File: src/rtl/dp_arbiter_if.sv
// Requester-side bus of the dynamic pointer arbiter: three request lanes in,
// one-hot grant plus completion/response out.
interface dp_arbiter_if #(
    parameter int DW = 20
);
    logic [2:0]      req;
    logic [5:0]      req_op;
    logic [3*DW-1:0] req_wdata;
    logic [2:0]      gnt;
    logic [2:0]      done;
    logic            err;
    logic [DW-1:0]   rdata;

    // master: the requester pool driving requests
    modport master (
        output req,
        output req_op,
        output req_wdata,
        input  gnt,
        input  done,
        input  err,
        input  rdata
    );

    // slave: the arbiter answering them
    modport slave (
        input  req,
        input  req_op,
        input  req_wdata,
        output gnt,
        output done,
        output err,
        output rdata
    );
endinterface

File: src/rtl/dp_arbiter.sv
// Three-way round-robin arbiter in front of a dynamic pointer register.
// One transaction at a time: IDLE -> ISSUE -> (CAPTURE) -> RESP -> IDLE.
module dp_arbiter #(
    parameter int DW = 20
) (
    input  logic          clk,
    input  logic          reset,
    dp_arbiter_if.slave   bus,
    output logic          busy,
    output logic          dp_readsig,
    output logic          dp_writesig,
    output logic          dp_inc,
    output logic [DW-1:0] dp_data_in,
    input  logic [DW-1:0] dp_data_out
);

    typedef enum logic [1:0] {
        IDLE    = 2'd0,
        ISSUE   = 2'd1,
        CAPTURE = 2'd2,
        RESP    = 2'd3
    } state_t;

    typedef enum logic [1:0] {
        OP_READ  = 2'b00,
        OP_WRITE = 2'b01,
        OP_INC   = 2'b10,
        OP_RSVD  = 2'b11
    } op_t;

    state_t        state_reg;
    op_t           op_reg;
    logic [1:0]    winner_reg;
    logic [2:0]    gnt_reg;
    logic [2:0]    done_reg;
    logic          err_reg;
    logic          rd_reg;
    logic          wr_reg;
    logic          inc_reg;
    logic [DW-1:0] rdata_reg;
    logic [DW-1:0] wdata_reg;

    // Requester index reached by stepping 'step' places past 'base', modulo 3.
    function automatic logic [1:0] rr_step(input logic [1:0] base, input logic [1:0] step);
        logic [2:0] sum;
        sum = {1'b0, base} + {1'b0, step};
        if (sum >= 3'd3) begin
            sum = sum - 3'd3;
        end
        return sum[1:0];
    endfunction

    logic [1:0]    op_of    [3];
    logic [DW-1:0] wdata_of [3];
    logic [1:0]    cand_idx [3];
    logic [2:0]    cand_hit;

    // Candidate gi is the requester gi+1 places after the last winner.
    for (genvar gi = 0; gi < 3; gi++) begin : g_lane
        localparam logic [1:0] STEP = 2'(gi + 1);
        assign op_of[gi]    = bus.req_op[2*gi +: 2];
        assign wdata_of[gi] = bus.req_wdata[DW*gi +: DW];
        assign cand_idx[gi] = rr_step(winner_reg, STEP);
        assign cand_hit[gi] = bus.req[cand_idx[gi]];
    end

    logic       win_valid;
    logic [1:0] win_idx;
    op_t        win_op;

    always_comb begin
        win_valid = 1'b0;
        win_idx   = 2'd0;
        for (int k = 2; k >= 0; k--) begin
            if (cand_hit[k]) begin
                win_valid = 1'b1;
                win_idx   = cand_idx[k];
            end
        end
        win_op = op_t'(op_of[win_idx]);
    end

    // Strobes are registered on entry to ISSUE so they are high exactly while
    // in ISSUE; done/err are registered on leaving RESP, landing in the IDLE
    // cycle that can already accept the next request.
    always_ff @(posedge clk or negedge reset) begin
        if (!reset) begin
            state_reg  <= IDLE;
            op_reg     <= OP_READ;
            winner_reg <= 2'd2;
            gnt_reg    <= '0;
            done_reg   <= '0;
            err_reg    <= 1'b0;
            rd_reg     <= 1'b0;
            wr_reg     <= 1'b0;
            inc_reg    <= 1'b0;
            rdata_reg  <= '0;
            wdata_reg  <= '0;
        end else begin
            done_reg <= '0;
            err_reg  <= 1'b0;
            rd_reg   <= 1'b0;
            wr_reg   <= 1'b0;
            inc_reg  <= 1'b0;
            case (state_reg)
                IDLE: begin
                    if (win_valid) begin
                        gnt_reg    <= 3'b001 << win_idx;
                        winner_reg <= win_idx;
                        op_reg     <= win_op;
                        wdata_reg  <= wdata_of[win_idx];
                        rd_reg     <= (win_op == OP_READ);
                        wr_reg     <= (win_op == OP_WRITE);
                        inc_reg    <= (win_op == OP_INC);
                        state_reg  <= ISSUE;
                    end
                end
                ISSUE: begin
                    state_reg <= (op_reg == OP_READ) ? CAPTURE : RESP;
                end
                CAPTURE: begin
                    rdata_reg <= dp_data_out;
                    state_reg <= RESP;
                end
                RESP: begin
                    done_reg  <= gnt_reg;
                    err_reg   <= (op_reg == OP_RSVD);
                    gnt_reg   <= '0;
                    state_reg <= IDLE;
                end
                default: begin
                    state_reg <= IDLE;
                end
            endcase
        end
    end

    assign bus.gnt     = gnt_reg;
    assign bus.done    = done_reg;
    assign bus.err     = err_reg;
    assign bus.rdata   = rdata_reg;
    assign busy        = (state_reg != IDLE);
    assign dp_readsig  = rd_reg;
    assign dp_writesig = wr_reg;
    assign dp_inc      = inc_reg;
    assign dp_data_in  = wdata_reg;

endmodule

File: src/flat_wrapper.sv
// flat-port wrapper written by rule: the top's interface ports become plain ports
module dp_arbiter_flat 
#(
    parameter int DW = 20
)
  (clk, reset, busy, dp_readsig, dp_writesig, dp_inc, dp_data_in, dp_data_out, bus_req, bus_req_op, bus_req_wdata, bus_gnt, bus_done, bus_err, bus_rdata);
  dp_arbiter_if #(.DW(DW)) bus_i ();
  input  logic clk;
  input  logic reset;
  output logic busy;
  output logic dp_readsig;
  output logic dp_writesig;
  output logic dp_inc;
  output logic [DW-1:0] dp_data_in;
  input  logic [DW-1:0] dp_data_out;
  input wire logic [$bits(bus_i.req)-1:0] bus_req;
  input wire logic [$bits(bus_i.req_op)-1:0] bus_req_op;
  input wire logic [$bits(bus_i.req_wdata)-1:0] bus_req_wdata;
  output wire logic [$bits(bus_i.gnt)-1:0] bus_gnt;
  output wire logic [$bits(bus_i.done)-1:0] bus_done;
  output wire logic [$bits(bus_i.err)-1:0] bus_err;
  output wire logic [$bits(bus_i.rdata)-1:0] bus_rdata;
  assign bus_i.req = bus_req;
  assign bus_i.req_op = bus_req_op;
  assign bus_i.req_wdata = bus_req_wdata;
  assign bus_gnt = bus_i.gnt;
  assign bus_done = bus_i.done;
  assign bus_err = bus_i.err;
  assign bus_rdata = bus_i.rdata;
  dp_arbiter #(.DW(DW)) u_core (.clk(clk), .reset(reset), .bus(bus_i), .busy(busy), .dp_readsig(dp_readsig), .dp_writesig(dp_writesig), .dp_inc(dp_inc), .dp_data_in(dp_data_in), .dp_data_out(dp_data_out));
endmodule
File: config.mk
export PLATFORM = ihp-sg13g2
export DESIGN_NAME = dp_arbiter_flat
export DESIGN_NICKNAME = d
export VERILOG_FILES = /design/src/rtl/dp_arbiter_if.sv /design/src/rtl/dp_arbiter.sv /design/src/flat_wrapper.sv
export SDC_FILE = /design/constraint.sdc
export NUM_CORES = 1
export LEC_CHECK = 0
export BUFFER_PORTS_ARGS = -buffer_cell sg13g2_buf_2
export CAP_MARGIN = 20
export CORE_ASPECT_RATIO = 0.7
export CORE_UTILIZATION = 43
export DETAILED_ROUTE_END_ITERATION = 8
export GPL_TIMING_DRIVEN = 0
export HOLD_SLACK_MARGIN = 0.1
export PLACE_DENSITY = 0.86
export SLEW_MARGIN = 20
export SYNTH_ARGS = -nofsm -noshare
export SYNTH_HDL_FRONTEND = slang
export SYNTH_SLANG_ARGS = --single-unit
File: constraint.sdc
create_clock -name clk -period 1.1 [get_ports clk]
set_clock_uncertainty 0.05 [all_clocks]
set_input_delay 0.055 -clock clk [delete_from_list [all_inputs] [get_ports clk]]
set_output_delay 0.055 -clock clk [all_outputs]
set_load 0.05 [all_outputs]
==> After elaboration in Yosys (flattened, before gate mapping) <==
Index checks and enable logic that the tools add are counted.
{ "classes": {"add_sub_neg": 6, "order_cmp": 7, "eq_ne": 7, "shift": 1, "mux": 34, "bitwise": 1, "n_reduce_logical": 7} }
{ "ops": {"columns": ["operator", "count"], "rows": [
  ["$bmux W20 S2", 1],
  ["$mux W20", 2],
  ["$mux W2", 9],
  ["$mux W1", 14],
  ["$ge A3 B2 Y1 const B", 3],
  ["$lt A2 B3 Y1 const B", 3],
  ["$eq A2 B2 Y1 const B", 4],
  ["$pmux W2 S4", 1],
  ["$add A2 B2 Y3 const B", 2],
  ["$bmux W1 S2", 3],
  ["$logic_not A2 Y1", 3],
  ["$mux W3", 2],
  ["$pmux W3 S2", 1],
  ["$sub A2 B2 Y2 const B", 3],
  ["$bmux W2 S2", 1],
  ["$eq A2 B1 Y1 const B", 2],
  ["$reduce_and A2 Y1", 2],
  ["$reduce_bool A2 Y1", 2],
  ["$add A2 B1 Y3 const B", 1],
  ["$ge A3 B3 Y1 const B", 1],
  ["$not A2 Y3", 1],
  ["$shl A1 B2 Y3 const A", 1],
  ["$ne A2 B1 Y1 const B", 1]
]} }
{ "totals": {"ff_bits": 56, "input_bits": 91, "out_inout_bits": 51, "word_cells": 74} }

==> Depth between registers and ports, before layout <==
Gate-level depths: netlist (run 1).
{ "depth": {"ltp_word": 15, "mapped_depth": 8, "depth_no_buf": 5} }

==> Worst setup path before layout (run 1) <==
No wires, ideal clock.
{ "synth_timing": {"path_type": "flip-flop to flip-flop", "startpoint": "reg u_core.state_reg[1]", "endpoint": "reg u_core.wdata_reg[0] (netlist: u_core.dp_data_in[0])", "setup_ps": 127, "arrival_time_ps": 1006, "required_time_ps": 923, "slack_ps": -83, "path_stages_with_launch": 8, "path_buffers": 3, "synth_period_minus_slack_ps": 1183, "path_cell_list": "dfrbpq_1 buf_2 or2_1 buf_2 nor4_2 buf_1 a22oi_1 o21ai_1"} }
{ "synth_via": {"elab_chain_len": 2} }
{ "synth_rtl": {"columns": ["element", "line", "text"], "rows": [
  ["from (decl)", "dp_arbiter.sv:31", "state_t state_reg;"],
  ["from (signal assigned)", "dp_arbiter.sv:119", "state_reg <= (op_reg == OP_READ) ? CAPTURE : RESP;"],
  ["$logic_not A2 Y1", "dp_arbiter.sv:105", "case (state_reg)"],
  ["$reduce_and A2 Y1 (no source line)", null, null],
  ["to (signal assigned)", "dp_arbiter.sv:111", "wdata_reg <= wdata_of[win_idx];"],
  ["to (decl)", "dp_arbiter.sv:41", "logic [DW-1:0] wdata_reg;"]
]} }
Every way passes these cells.
A chain may end at the register's enable or synchronous reset.

==> Worst setup path in the final report (run 1) <==
{ "layout_timing": {"startpoint": "reg u_core.winner_reg[0]", "endpoint": "reg u_core.wdata_reg[19] (netlist: u_core.dp_data_in[19])"} }
{ "layout_via": {"elab_chain_len": 12, "word_cells_on_any_way": 29, "classes_between": "add/sub (6); order compare (3); mux (18); bitwise (1); reduce/logical (1)"} }
{ "layout_rtl": {"columns": ["element", "line", "text"], "rows": [
  ["from (decl)", "dp_arbiter.sv:33", "logic [1:0] winner_reg;"],
  ["from (signal assigned)", "dp_arbiter.sv:109", "winner_reg <= win_idx;"],
  ["$add A2 B2 Y3", "dp_arbiter.sv:46", "sum = {1'b0, base} + {1'b0, step};"],
  ["$ge A3 B2 Y1 or $sub A2 B2 Y2 (tied branches)", "dp_arbiter.sv:47, dp_arbiter.sv:48", null],
  ["$mux W2", "dp_arbiter.sv:47", "if (sum >= 3'd3) begin"],
  ["$bmux W1 S2", "dp_arbiter.sv:64", "assign cand_hit[gi] = bus.req[cand_idx[gi]];"],
  ["$mux W1 (not written as such)", "dp_arbiter.sv:64", null],
  ["$mux W2 (3 in series)", "dp_arbiter.sv:75", "if (cand_hit[k]) begin"],
  ["$not A2 Y3 (not written as such)", "dp_arbiter.sv:111", null],
  ["$bmux W20 S2", "dp_arbiter.sv:111", null],
  ["$mux W20 (not written as such) (2 in series)", "dp_arbiter.sv:111", null]
]} }
Parallel ways exist; a longest one is shown, timed or not. The select of a mux whose other input is x is not followed.

==> metrics.txt, run 1 <==
Cell Rows 22; number of global-route vias before repair 3197; Vias 3389; Crit-path slowest cell dfrbpq_2; Primary FF master, synth dfrbpq_1; Final setup viols 29; fillers 333; 1st-iter DRT viols ~340; R2R setup slack -320 ps; detailed-route wire length 18.5 mm; ratio of cells with drive above 1 in the final layout 37.0%; average size of a mapped cell ~19 µm²; pin count of the biggest net entering global routing 9; Slew @ Worst Pin 285 ps; Yosys cell types 24; synthesized flop and latch total 56; commonest cells after routing, fill and taps aside buf_2 (150), dlygate4sd3_1 (83), dfrbpq_1 (52); worst vdd ir 0.0147 V; min Tclk post-route between 1000 and 1500 ps; port buffer count 141; Mapped Cells 247; Die Area 19600 µm²; Vias/cell 6.26; area added between synthesis and finish 77.7%; WP data required 1160 ps; Post-Syn Area 4710 µm²; pins over their fanout limit 0; Worst-path clk slew 50 ps; GP Congestion 0.573; first-pass GRT wire length 25.6 mm; CTS tree done; gr ovfl total 0; post-layout util 80.9%; Startpoint Class register; Seq/Total Area, Yosys 58.3%; die height 123 µm; Final WS setup -319 ps; Fmax a little over 0.7 GHz; register area 2750 µm²; Slew Limit Fails 0; Pre-antenna DRT Iters 5; die width 160 µm; crit-path cells buf_8, nor2b_2, o21ai_1, nand2b_1, buf_1, buf_1, buf_1, a22oi_1, o21ai_1; multi-input logic area 1830 µm²; PwrDens ~1200 nW/µm²; Critical Path Fanout Max 7; commonest non-fill, non-tap cell in the layout buf_2; failing checks negative setup slack; starting density of the core approximately 46%; Worst R2R Path Depth 9; Synth Net Count between 300 and 400; DP Wirelength 10.7 mm; worst skew pair latency 240 ps; Total Routing Usage GR a little under an eighth; Synth area leaders dfrbpq_1 (58%), o21ai_1 (9.6%), mux2_1 (8.1%), a22oi_1 (5.1%), nand2b_1 (4.4%); ant diodes 0; worst path buffer plus inverter count 4; DP Worst Slack -579 ps; yosys warns 1; clock buffer depth 2; drc violations 0; Routed WL per cell 34.2 µm; Max transition margin roughly nine tenths; Critical Path AT 1480 ps; CP Class reg -> reg; CP Capture Type register; top-area cell type share of the netlist area 58.3%; initial antenna violation count 0; CORE AREA 10300 µm²; clk root buf buf_4; H-tree lvl count 3; I/O pin cnt 142; period utilisation layout 129%; nets around 630; CP max stage delay approximately 200 ps; outcome finished, violations left; FF-to-FF End u_core.dp_data_in[19]; Num CTS Buffers 9; number of max-cap violations 0; crit-path leading delay family compound AO/OA/AOI/OAI gates; area leader, netlist dfrbpq_1; FF-to-FF Start u_core.winner_reg[0]; unrepaired setup endpoints after global routing true; # Taps 0; Worst Hold Class in -> async; LEAKAGE 225 nW; CTS sink count 56; antenna-violating nets left 0; endpoints failing hold 0; CP most frequent cell buf_1
cells by family (layout without fill, tap and decap cells):
logic type	after synthesis	in the layout	synth area share [%]
AOI/OAI and AO/OA	84	84	17.4
xor gates and xnor gates	1	1	0.308
buffers and inverters	24	318	3.97
DFF	56	56	58.3
muxes	21	21	8.10
and+or+nand+nor	61	61	11.9
metrics by stage:
stage	std cells	hold slack (ps)	power (mW)	TNS, ps	cell area (µm²)
after floorplan	247	102	6.97	-685	4720
after global placement	388	195	8.06	-4640	5990
after detailed placement	412	195	8.29	-17880	6170
after CTS	521	16.2	9.68	-4300	8110
after global routing	541	144	10.6	-8470	8360
final	541	155	10.2	-6970	8360
report_power, final:
part           total, mW  switching (mW)  internal [mW]
combinational       5.01            2.92           2.09
clock              0.749           0.446          0.303
sequential          4.43           0.388           4.05
worst max-delay path by stage:
stage                         start                    end  slack (ps)  cells past startpoint
5_1_grt        u_core.winner_reg[0]  u_core.dp_data_in[19]        -400                      9
3_3_place_gp   u_core.winner_reg[0]  u_core.dp_data_in[12]        -210                      7
2_1_floorplan  u_core.winner_reg[0]   u_core.dp_data_in[0]         -30                      7
3_5_place_dp   u_core.winner_reg[0]  u_core.dp_data_in[17]        -580                     11
4_1_cts        u_core.winner_reg[0]   u_core.dp_data_in[4]        -180                      9
6_report       u_core.winner_reg[0]  u_core.dp_data_in[19]        -320                      9
per-layer routing:
| layer | track usage [%] | wire length, µm |
|---|---|---|
| Metal2 | 31.5 | 9030 |
| Metal3 | 16.3 | 7240 |
| Metal4 | 1.70 | 2230 |
| Metal5 | 0 | 22 |
synth_stat cells (all sizes together) (2+ instances only):
| library cell | number |
|---|---|
| o21ai | 50 |
| and3 | 2 |
| nor3 | 4 |
| and2 | 6 |
| nor2b | 6 |
| nand2b | 23 |
| a22oi | 22 |
| a221oi | 3 |
| mux2 | 21 |
| or2 | 4 |
| buf | 16 |
| a21oi | 8 |
| nand2 | 5 |
| inv | 8 |
| nor2 | 9 |
| dfrbpq | 56 |
what timing repair did:
| action | 4_1_cts | 5_1_grt |
|---|---|---|
| cloned | 0 | 0 |
| pin swaps | 31 | 9 |
| hold buffers | 81 | 2 |
| endpoints found under the hold margin | 43 | 1 |
| resized for setup | 63 | 17 |
| endpoints found under the setup margin | 51 | 42 |
| setup buffers | 33 | 22 |
cell type report:
cell class / count / area share [%]
clock buffers: 9 / 1.56
repair buffers: 288 / 40.9
flip-flops and latches: 56 / 32.9
plain buffers: 13 / 2.30
inverters: 8 / 0.521
multi-input cells: 167 / 21.9
(Power assumes the default switching activity.)
==> inputs of run 2 (changes only) <==
- ABC_AREA: unset -> 1
- CORE_UTILIZATION: 43 -> 44
==> metrics.txt, run 2 <==
outcome finished, violations left (unchanged); failing checks negative setup slack (unchanged); number of max-cap violations 0 (unchanged); ratio of cells with drive above 1 in the final layout 40.0% (was 37.0%); most common cell in the synthesized netlist dfrbpq_1 (unchanged); WP data required 1170 ps (was 1160 ps); top-area cell type share of the netlist area 53.0% (was 58.3%); pin count of the biggest net entering global routing 9 (unchanged); Pre-antenna DRT Iters 4 (was 5); Cell Rows 23 (was 22); nets 683 (was 634); Synth area leaders dfrbpq_1 (53%), mux2_1 (7.0%), nand3_1 (6.1%), nand2_1 (5.3%), nand3b_1 (4.9%) (was dfrbpq_1 (58%), o21ai_1 (9.6%), mux2_1 (8.1%), a22oi_1 (5.1%), nand2b_1 (4.4%)); CP max stage delay 230 ps (was 200 ps); Final setup viols 30 (was 29); Most Crowded Layer GR Metal2 (unchanged); Fmax 0.709 GHz (was 0.705 GHz); area leader, netlist dfrbpq_1 (unchanged); GR Util Metal3 15.4% (was 16.3%); clock buffer depth 2 (unchanged); CORE AREA 11200 µm² (was 10300 µm²); clk root buf buf_4 (unchanged); detailed-route wire length 18.1 mm (was 18.5 mm); Startpoint Class register (unchanged); setup_tns -8010 ps (was -6970 ps); commonest cells after routing, fill and taps aside buf_2 (153), dlygate4sd3_1 (85), dfrbpq_1 (54) (was buf_2 (150), dlygate4sd3_1 (83), dfrbpq_1 (52)); Slew Limit Fails 0 (unchanged); top cells by count, synth dfrbpq_1 (56), nand2_1 (38), nand3_1 (35) (was dfrbpq_1 (56), o21ai_1 (50), nand2b_1 (23)); Post-Syn Area 5180 µm² (was 4710 µm²); Synth Net Count 398 (was 338); initial antenna violation count 0 (unchanged); number of global-route vias before repair 3536 (was 3197); Worst R2R Path Depth 11 (was 9); port buffer count 141 (unchanged); drc violations 0 (unchanged); synthesized flop and latch total 56 (unchanged); Layout Cells excl Fill 597 (was 541); ant diodes 0 (unchanged); CP Capture Type register (unchanged); worst path buffer plus inverter count 4 (unchanged); GR Util Metal2 30.7% (was 31.5%); Critical Path Fanout Max 8 (was 7); die height 126 µm (was 123 µm); average size of a mapped cell 16.9 µm² (was 19.1 µm²); pins over their fanout limit 0 (unchanged); min Tclk post-route 1410 ps (was 1420 ps); yosys warns 1 (unchanged); first-pass GRT wire length 26.3 mm (was 25.6 mm); unrepaired setup endpoints after global routing true (unchanged); Die Area 20700 µm² (was 19600 µm²); Primary FF master, synth dfrbpq_1 (unchanged); die width 165 µm (was 160 µm); Worst Hold Class in -> reg (was in -> async); worst vdd ir 0.00837 V (was 0.0147 V); WP depth 11 (was 9); Final WS setup -311 ps (was -319 ps); Routed WL per cell 30.4 µm (was 34.2 µm); post-layout util 80.8% (was 80.9%); Crit-path slowest cell dfrbpq_2 (unchanged); Slew @ Worst Pin 242 ps (was 285 ps); crit-path leading delay family simple AND/OR/NAND/NOR gates (was compound AO/OA/AOI/OAI gates); Max transition margin 90.3% (was 88.6%); PwrDens 1260 nW/µm² (was 1220 nW/µm²); gr ovfl total 0 (unchanged); # Taps 0 (unchanged); area added between synthesis and finish 75.2% (was 77.7%); period utilisation layout 128% (was 129%); LEAKAGE 240 nW (was 225 nW); CP most frequent cell nand3_1 (was buf_1); Critical Path AT 1480 ps (about the same); commonest non-fill, non-tap cell in the layout buf_2 (unchanged); DP Worst Slack -523 ps (was -579 ps); Post-Layout Inst Area 9070 µm² (was 8360 µm²); I/O pin cnt 142 (unchanged); Total Routing Usage GR 11.5% (was 11.9%); WHS 162 ps (was 155 ps); Worst-path clk slew 50 ps (about the same); antenna-violating nets left 0 (unchanged); Vias/cell 5.71 (was 6.26); DP Wirelength 11.4 mm (was 10.7 mm); Hold Path Cell Cnt 5; worst skew pair latency 240 ps (about the same); endpoints failing hold 0 (unchanged); CTS sink count 56 (unchanged); CP Class reg -> reg (unchanged); Mapped Cells 307 (was 247); Vias 3407 (was 3389); GP Congestion 0.597 (was 0.573); Yosys cell types 24 (unchanged); dpl cell area 6660 µm² (was 6170 µm²); Seq/Total Area, Yosys 53.0% (was 58.3%); Num CTS Buffers 9 (unchanged); starting density of the core 46.1% (was 45.5%); 1st-iter DRT viols 331 (was 339); Pwr Total 11.5 mW (was 10.2 mW); crit-path cells inv_4, nand3_1, nor2b_2, nand3_1, buf_4, nand2_2, buf_2, buf_8, nand2b_1, nand3_1, a21oi_1 (was buf_8, nor2b_2, o21ai_1, nand2b_1, buf_1, buf_1, buf_1, a22oi_1, o21ai_1); H-tree lvl count 3 (unchanged); Metal4 usage 1.67% (was 1.70%); Placed Cells incl. Taps 475 (was 412); CTS tree done (unchanged)
-- run 2: changes by cell type in the layout (fill, tap and decap cells not counted), moves of 8 or more --
cell      previous run  this run
nand3b_1             1        20
nor2b_2              3        16
nand3_1              0        35
a22oi_1             22         0
nor2b_1              3        11
buf_1               44        36
nor2_2               0        12
nand2_1              4        33
a21oi_1              2        11
nor2_1               9        17
o21ai_1             50         2
-- run 2: cells by family (layout without fill, tap and decap cells) --
group | Yosys count | after routing | synth area share (%)
multiplexers | 20 | 20 | 7.01
buffers and inverters | 28 | 318 | 4.66
AND/OR/NAND/NOR | 177 | 177 | 30.6
flip-flops | 56 | 56 | 53.0
AO/OA/AOI/OAI | 25 | 25 | 4.48
XOR/XNOR | 1 | 1 | 0.280
-- run 2: timing repair --
action / CTS / global route
hold endpoints to repair: 45 / 0
pin swaps: 19 / 14
gates resized for setup: 66 / 41
gates cloned: 0 / 0
setup endpoints to repair: 30 / 47
setup buffers: 17 / 6
hold buffers: 85 / 0
-- run 2: per-layer routing --
metal | wire length (µm) | up-vias
Metal1 | - | 1644
Metal2 | 9550 | 1547
Metal3 | 6690 | 213
Metal4 | 1850 | 3
Metal5 | 28 | -
-- run 2: worst min-delay path, cell delays in order --
cell     delay, ps
buf_2           60
nand3_1         50
nand3_1        130
nand2_2         70
nor2_1          40
-- run 2: final timing paths --
check	slack, ps	end	start
max in group asynchronous	220	u_core.dp_data_in[18]	reset
min in group asynchronous	240	u_core.dp_data_in[1]	reset
min	160	u_core.dp_inc	bus_req_op[1]
min reg2reg	250	u_core.bus.done[1]	u_core.bus.gnt[1]
max reg2reg	-310	u_core.dp_data_in[2]	u_core.winner_reg[0]
max	-310	u_core.dp_data_in[2]	u_core.winner_reg[0]
-- run 2: area by class of cell --
class	instances	area, µm²
multi-input combinational	223	2360
inverter	10	92.5
fill	397	2150
sequential	56	2750
buffer	17	308
timing repair buffer	275	3380
clock buffer	16	181
-- run 2: report_power, final --
group          internal (mW)  switching (mW)
clock network          0.374           0.450
logic                   2.78            3.49
registers               4.01           0.357
total                   7.17            4.29
==> inputs of run 3 (changes only) <==
- SETUP_SLACK_MARGIN: unset -> 0.15
==> metrics.txt, run 3 (same netlist as run 2, synthesis figures left out) <==
GP Congestion 0.571 (was 0.597); 1st-iter DRT viols 255 (was 331); pins over their fanout limit 0 (unchanged); initial antenna violation count 0 (unchanged); failing checks negative setup slack (unchanged); FF-to-FF Start u_core.winner_reg[0] (unchanged); commonest cells after routing, fill and taps aside buf_2 (160), dlygate4sd3_1 (86), dfrbpq_1 (54) (was buf_2 (153), dlygate4sd3_1 (85), dfrbpq_1 (54)); WP data required 1150 ps (was 1170 ps); starting density of the core 46.1% (unchanged); HP Start bus_req_op[1] (unchanged); pin count of the biggest net entering global routing 9 (unchanged); post-layout util 79.4% (was 80.8%); period utilisation layout 125% (was 128%); detailed-route wire length 17.9 mm (was 18.1 mm); die height 126 µm (unchanged); clock buffer depth 2 (unchanged); clk root buf buf_4 (unchanged); Max transition margin 90.5% (was 90.3%); WHS 138 ps (was 162 ps); Die Area 20700 µm² (unchanged); Final setup viols 31 (was 30); CP Class reg -> reg (unchanged); ratio of cells with drive above 1 in the final layout 36.9% (was 40.0%); PwrDens 1250 nW/µm² (was 1260 nW/µm²); min Tclk post-route 1370 ps (was 1410 ps); Pwr Total 11.1 mW (was 11.5 mW); endpoints failing hold 0 (unchanged); Routed WL per cell 29.6 µm (was 30.4 µm); Slew @ Worst Pin 238 ps (was 242 ps); Worst Hold Class in -> reg (unchanged); nets 693 (was 683); commonest non-fill, non-tap cell in the layout buf_2 (unchanged); Total Routing Usage GR 11.4% (was 11.5%); number of max-cap violations 0 (unchanged); Hold Path Cell Cnt 5 (unchanged); CTS tree done (unchanged); gr ovfl total 0 (unchanged); outcome finished, violations left (unchanged); DP Wirelength 11.4 mm (about the same); worst skew pair latency 250 ps (was 240 ps); antenna-violating nets left 0 (unchanged); CP Capture Type register (unchanged); I/O pin cnt 142 (unchanged); Critical Path Fanout Max 3 (was 8); worst vdd ir 0.0115 V (was 0.00837 V); port buffer count 141 (unchanged); setup_tns -6690 ps (was -8010 ps); Worst-path clk slew 50 ps (about the same); Vias/cell 5.73 (was 5.71); # Taps 0 (unchanged); Worst R2R Path Depth 13 (was 11); CTS sink count 56 (unchanged); ant diodes 0 (unchanged); Vias 3476 (was 3407); Startpoint Class register (unchanged); Num CTS Buffers 9 (unchanged); Final WS setup -274 ps (was -311 ps); FF-to-FF End u_core.state_reg[0] (was u_core.dp_data_in[2]); H-tree lvl count 3 (unchanged); Critical Path AT 1430 ps (was 1480 ps); drc violations 0 (unchanged); unrepaired setup endpoints after global routing true (unchanged); Pre-antenna DRT Iters 4 (unchanged); CORE AREA 11200 µm² (unchanged); Hold Path Sink u_core.dp_inc (unchanged); Fmax 0.728 GHz (was 0.709 GHz); R2R setup slack -270 ps (was -310 ps); Slew Limit Fails 0 (unchanged); LEAKAGE 249 nW (was 240 nW); first-pass GRT wire length 26.2 mm (was 26.3 mm); Cell Rows 23 (unchanged); die width 165 µm (unchanged); number of global-route vias before repair 3521 (was 3536); area added between synthesis and finish 72.2% (was 75.2%)
==> run 3: changes by cell type in the layout (fill, tap and decap cells not counted), sizes merged <==
cell / delta
dlygate4sd3: +1
buf: +9
==> run 3: layout make-up <==
type / instances / area [µm²]
Buffer: 18 / 272
Clock buffer: 16 / 181
Fill cell: 390 / 2310
Inverter: 10 / 78.0
Multi-Input combinational cell: 223 / 2270
Sequential cell: 56 / 2750
Timing Repair Buffer: 284 / 3370
==> run 3: worst max path at each step <==
stage	depth (start not counted)	to	from	slack (ps)
after floorplan	10	u_core.dp_data_in[9]	u_core.winner_reg[0]	8
after global placement	10	u_core.dp_data_in[12]	u_core.winner_reg[0]	-150
after detailed placement	12	u_core.dp_data_in[14]	u_core.winner_reg[0]	-470
after CTS	13	u_core.state_reg[0]	u_core.winner_reg[0]	-220
after global routing	12	u_core.op_reg[1]	u_core.winner_reg[0]	-360
final	13	u_core.state_reg[0]	u_core.winner_reg[0]	-270
==> run 3: through the flow <==
| stage | cells | instance area [µm²] | worst slack [ps] |
|---|---|---|---|
| floorplan | 307 | 5230 | 7.64 |
| global placement | 448 | 6510 | -154 |
| detailed placement | 475 | 6710 | -468 |
| CTS | 601 | 8770 | -223 |
| global route | 607 | 8920 | -362 |
| finish | 607 | 8920 | -274 |
==> run 3: layer usage <==
metal   GRT usage (%)  vias up  routed length [µm]
Metal1              -     1657                   -
Metal2           30.5     1603                9500
Metal3           15.4      214                6770
Metal4           1.67        2                1660
Metal5              0        -                  13
==> run 3: where the power goes <==
part	switching [mW]	internal (mW)	total, mW
Combinational	3.36	2.55	5.91
Sequential	0.357	4.01	4.37
Clock	0.467	0.374	0.841
Total	4.19	6.93	11.1
==> run 3: worst max-delay path: stages (launching register included) <==
cell and delay (ps):
dfrbpq_2 220, xnor2_1 130, inv_1 60, nand2_1 40
nand3_1 90, nor3_2 120, buf_1 90, buf_1 60
buf_1 60, buf_1 70, buf_2 70, buf_2 60
buf_1 60, a221oi_1 60
==> run 3: what timing repair did <==
action	in CTS	in global routing
resized for setup	56	19
setup buffers	24	6
pin swaps	28	9
endpoints found under the setup margin	47	48
endpoints found under the hold margin	46	0
hold buffers	86	0
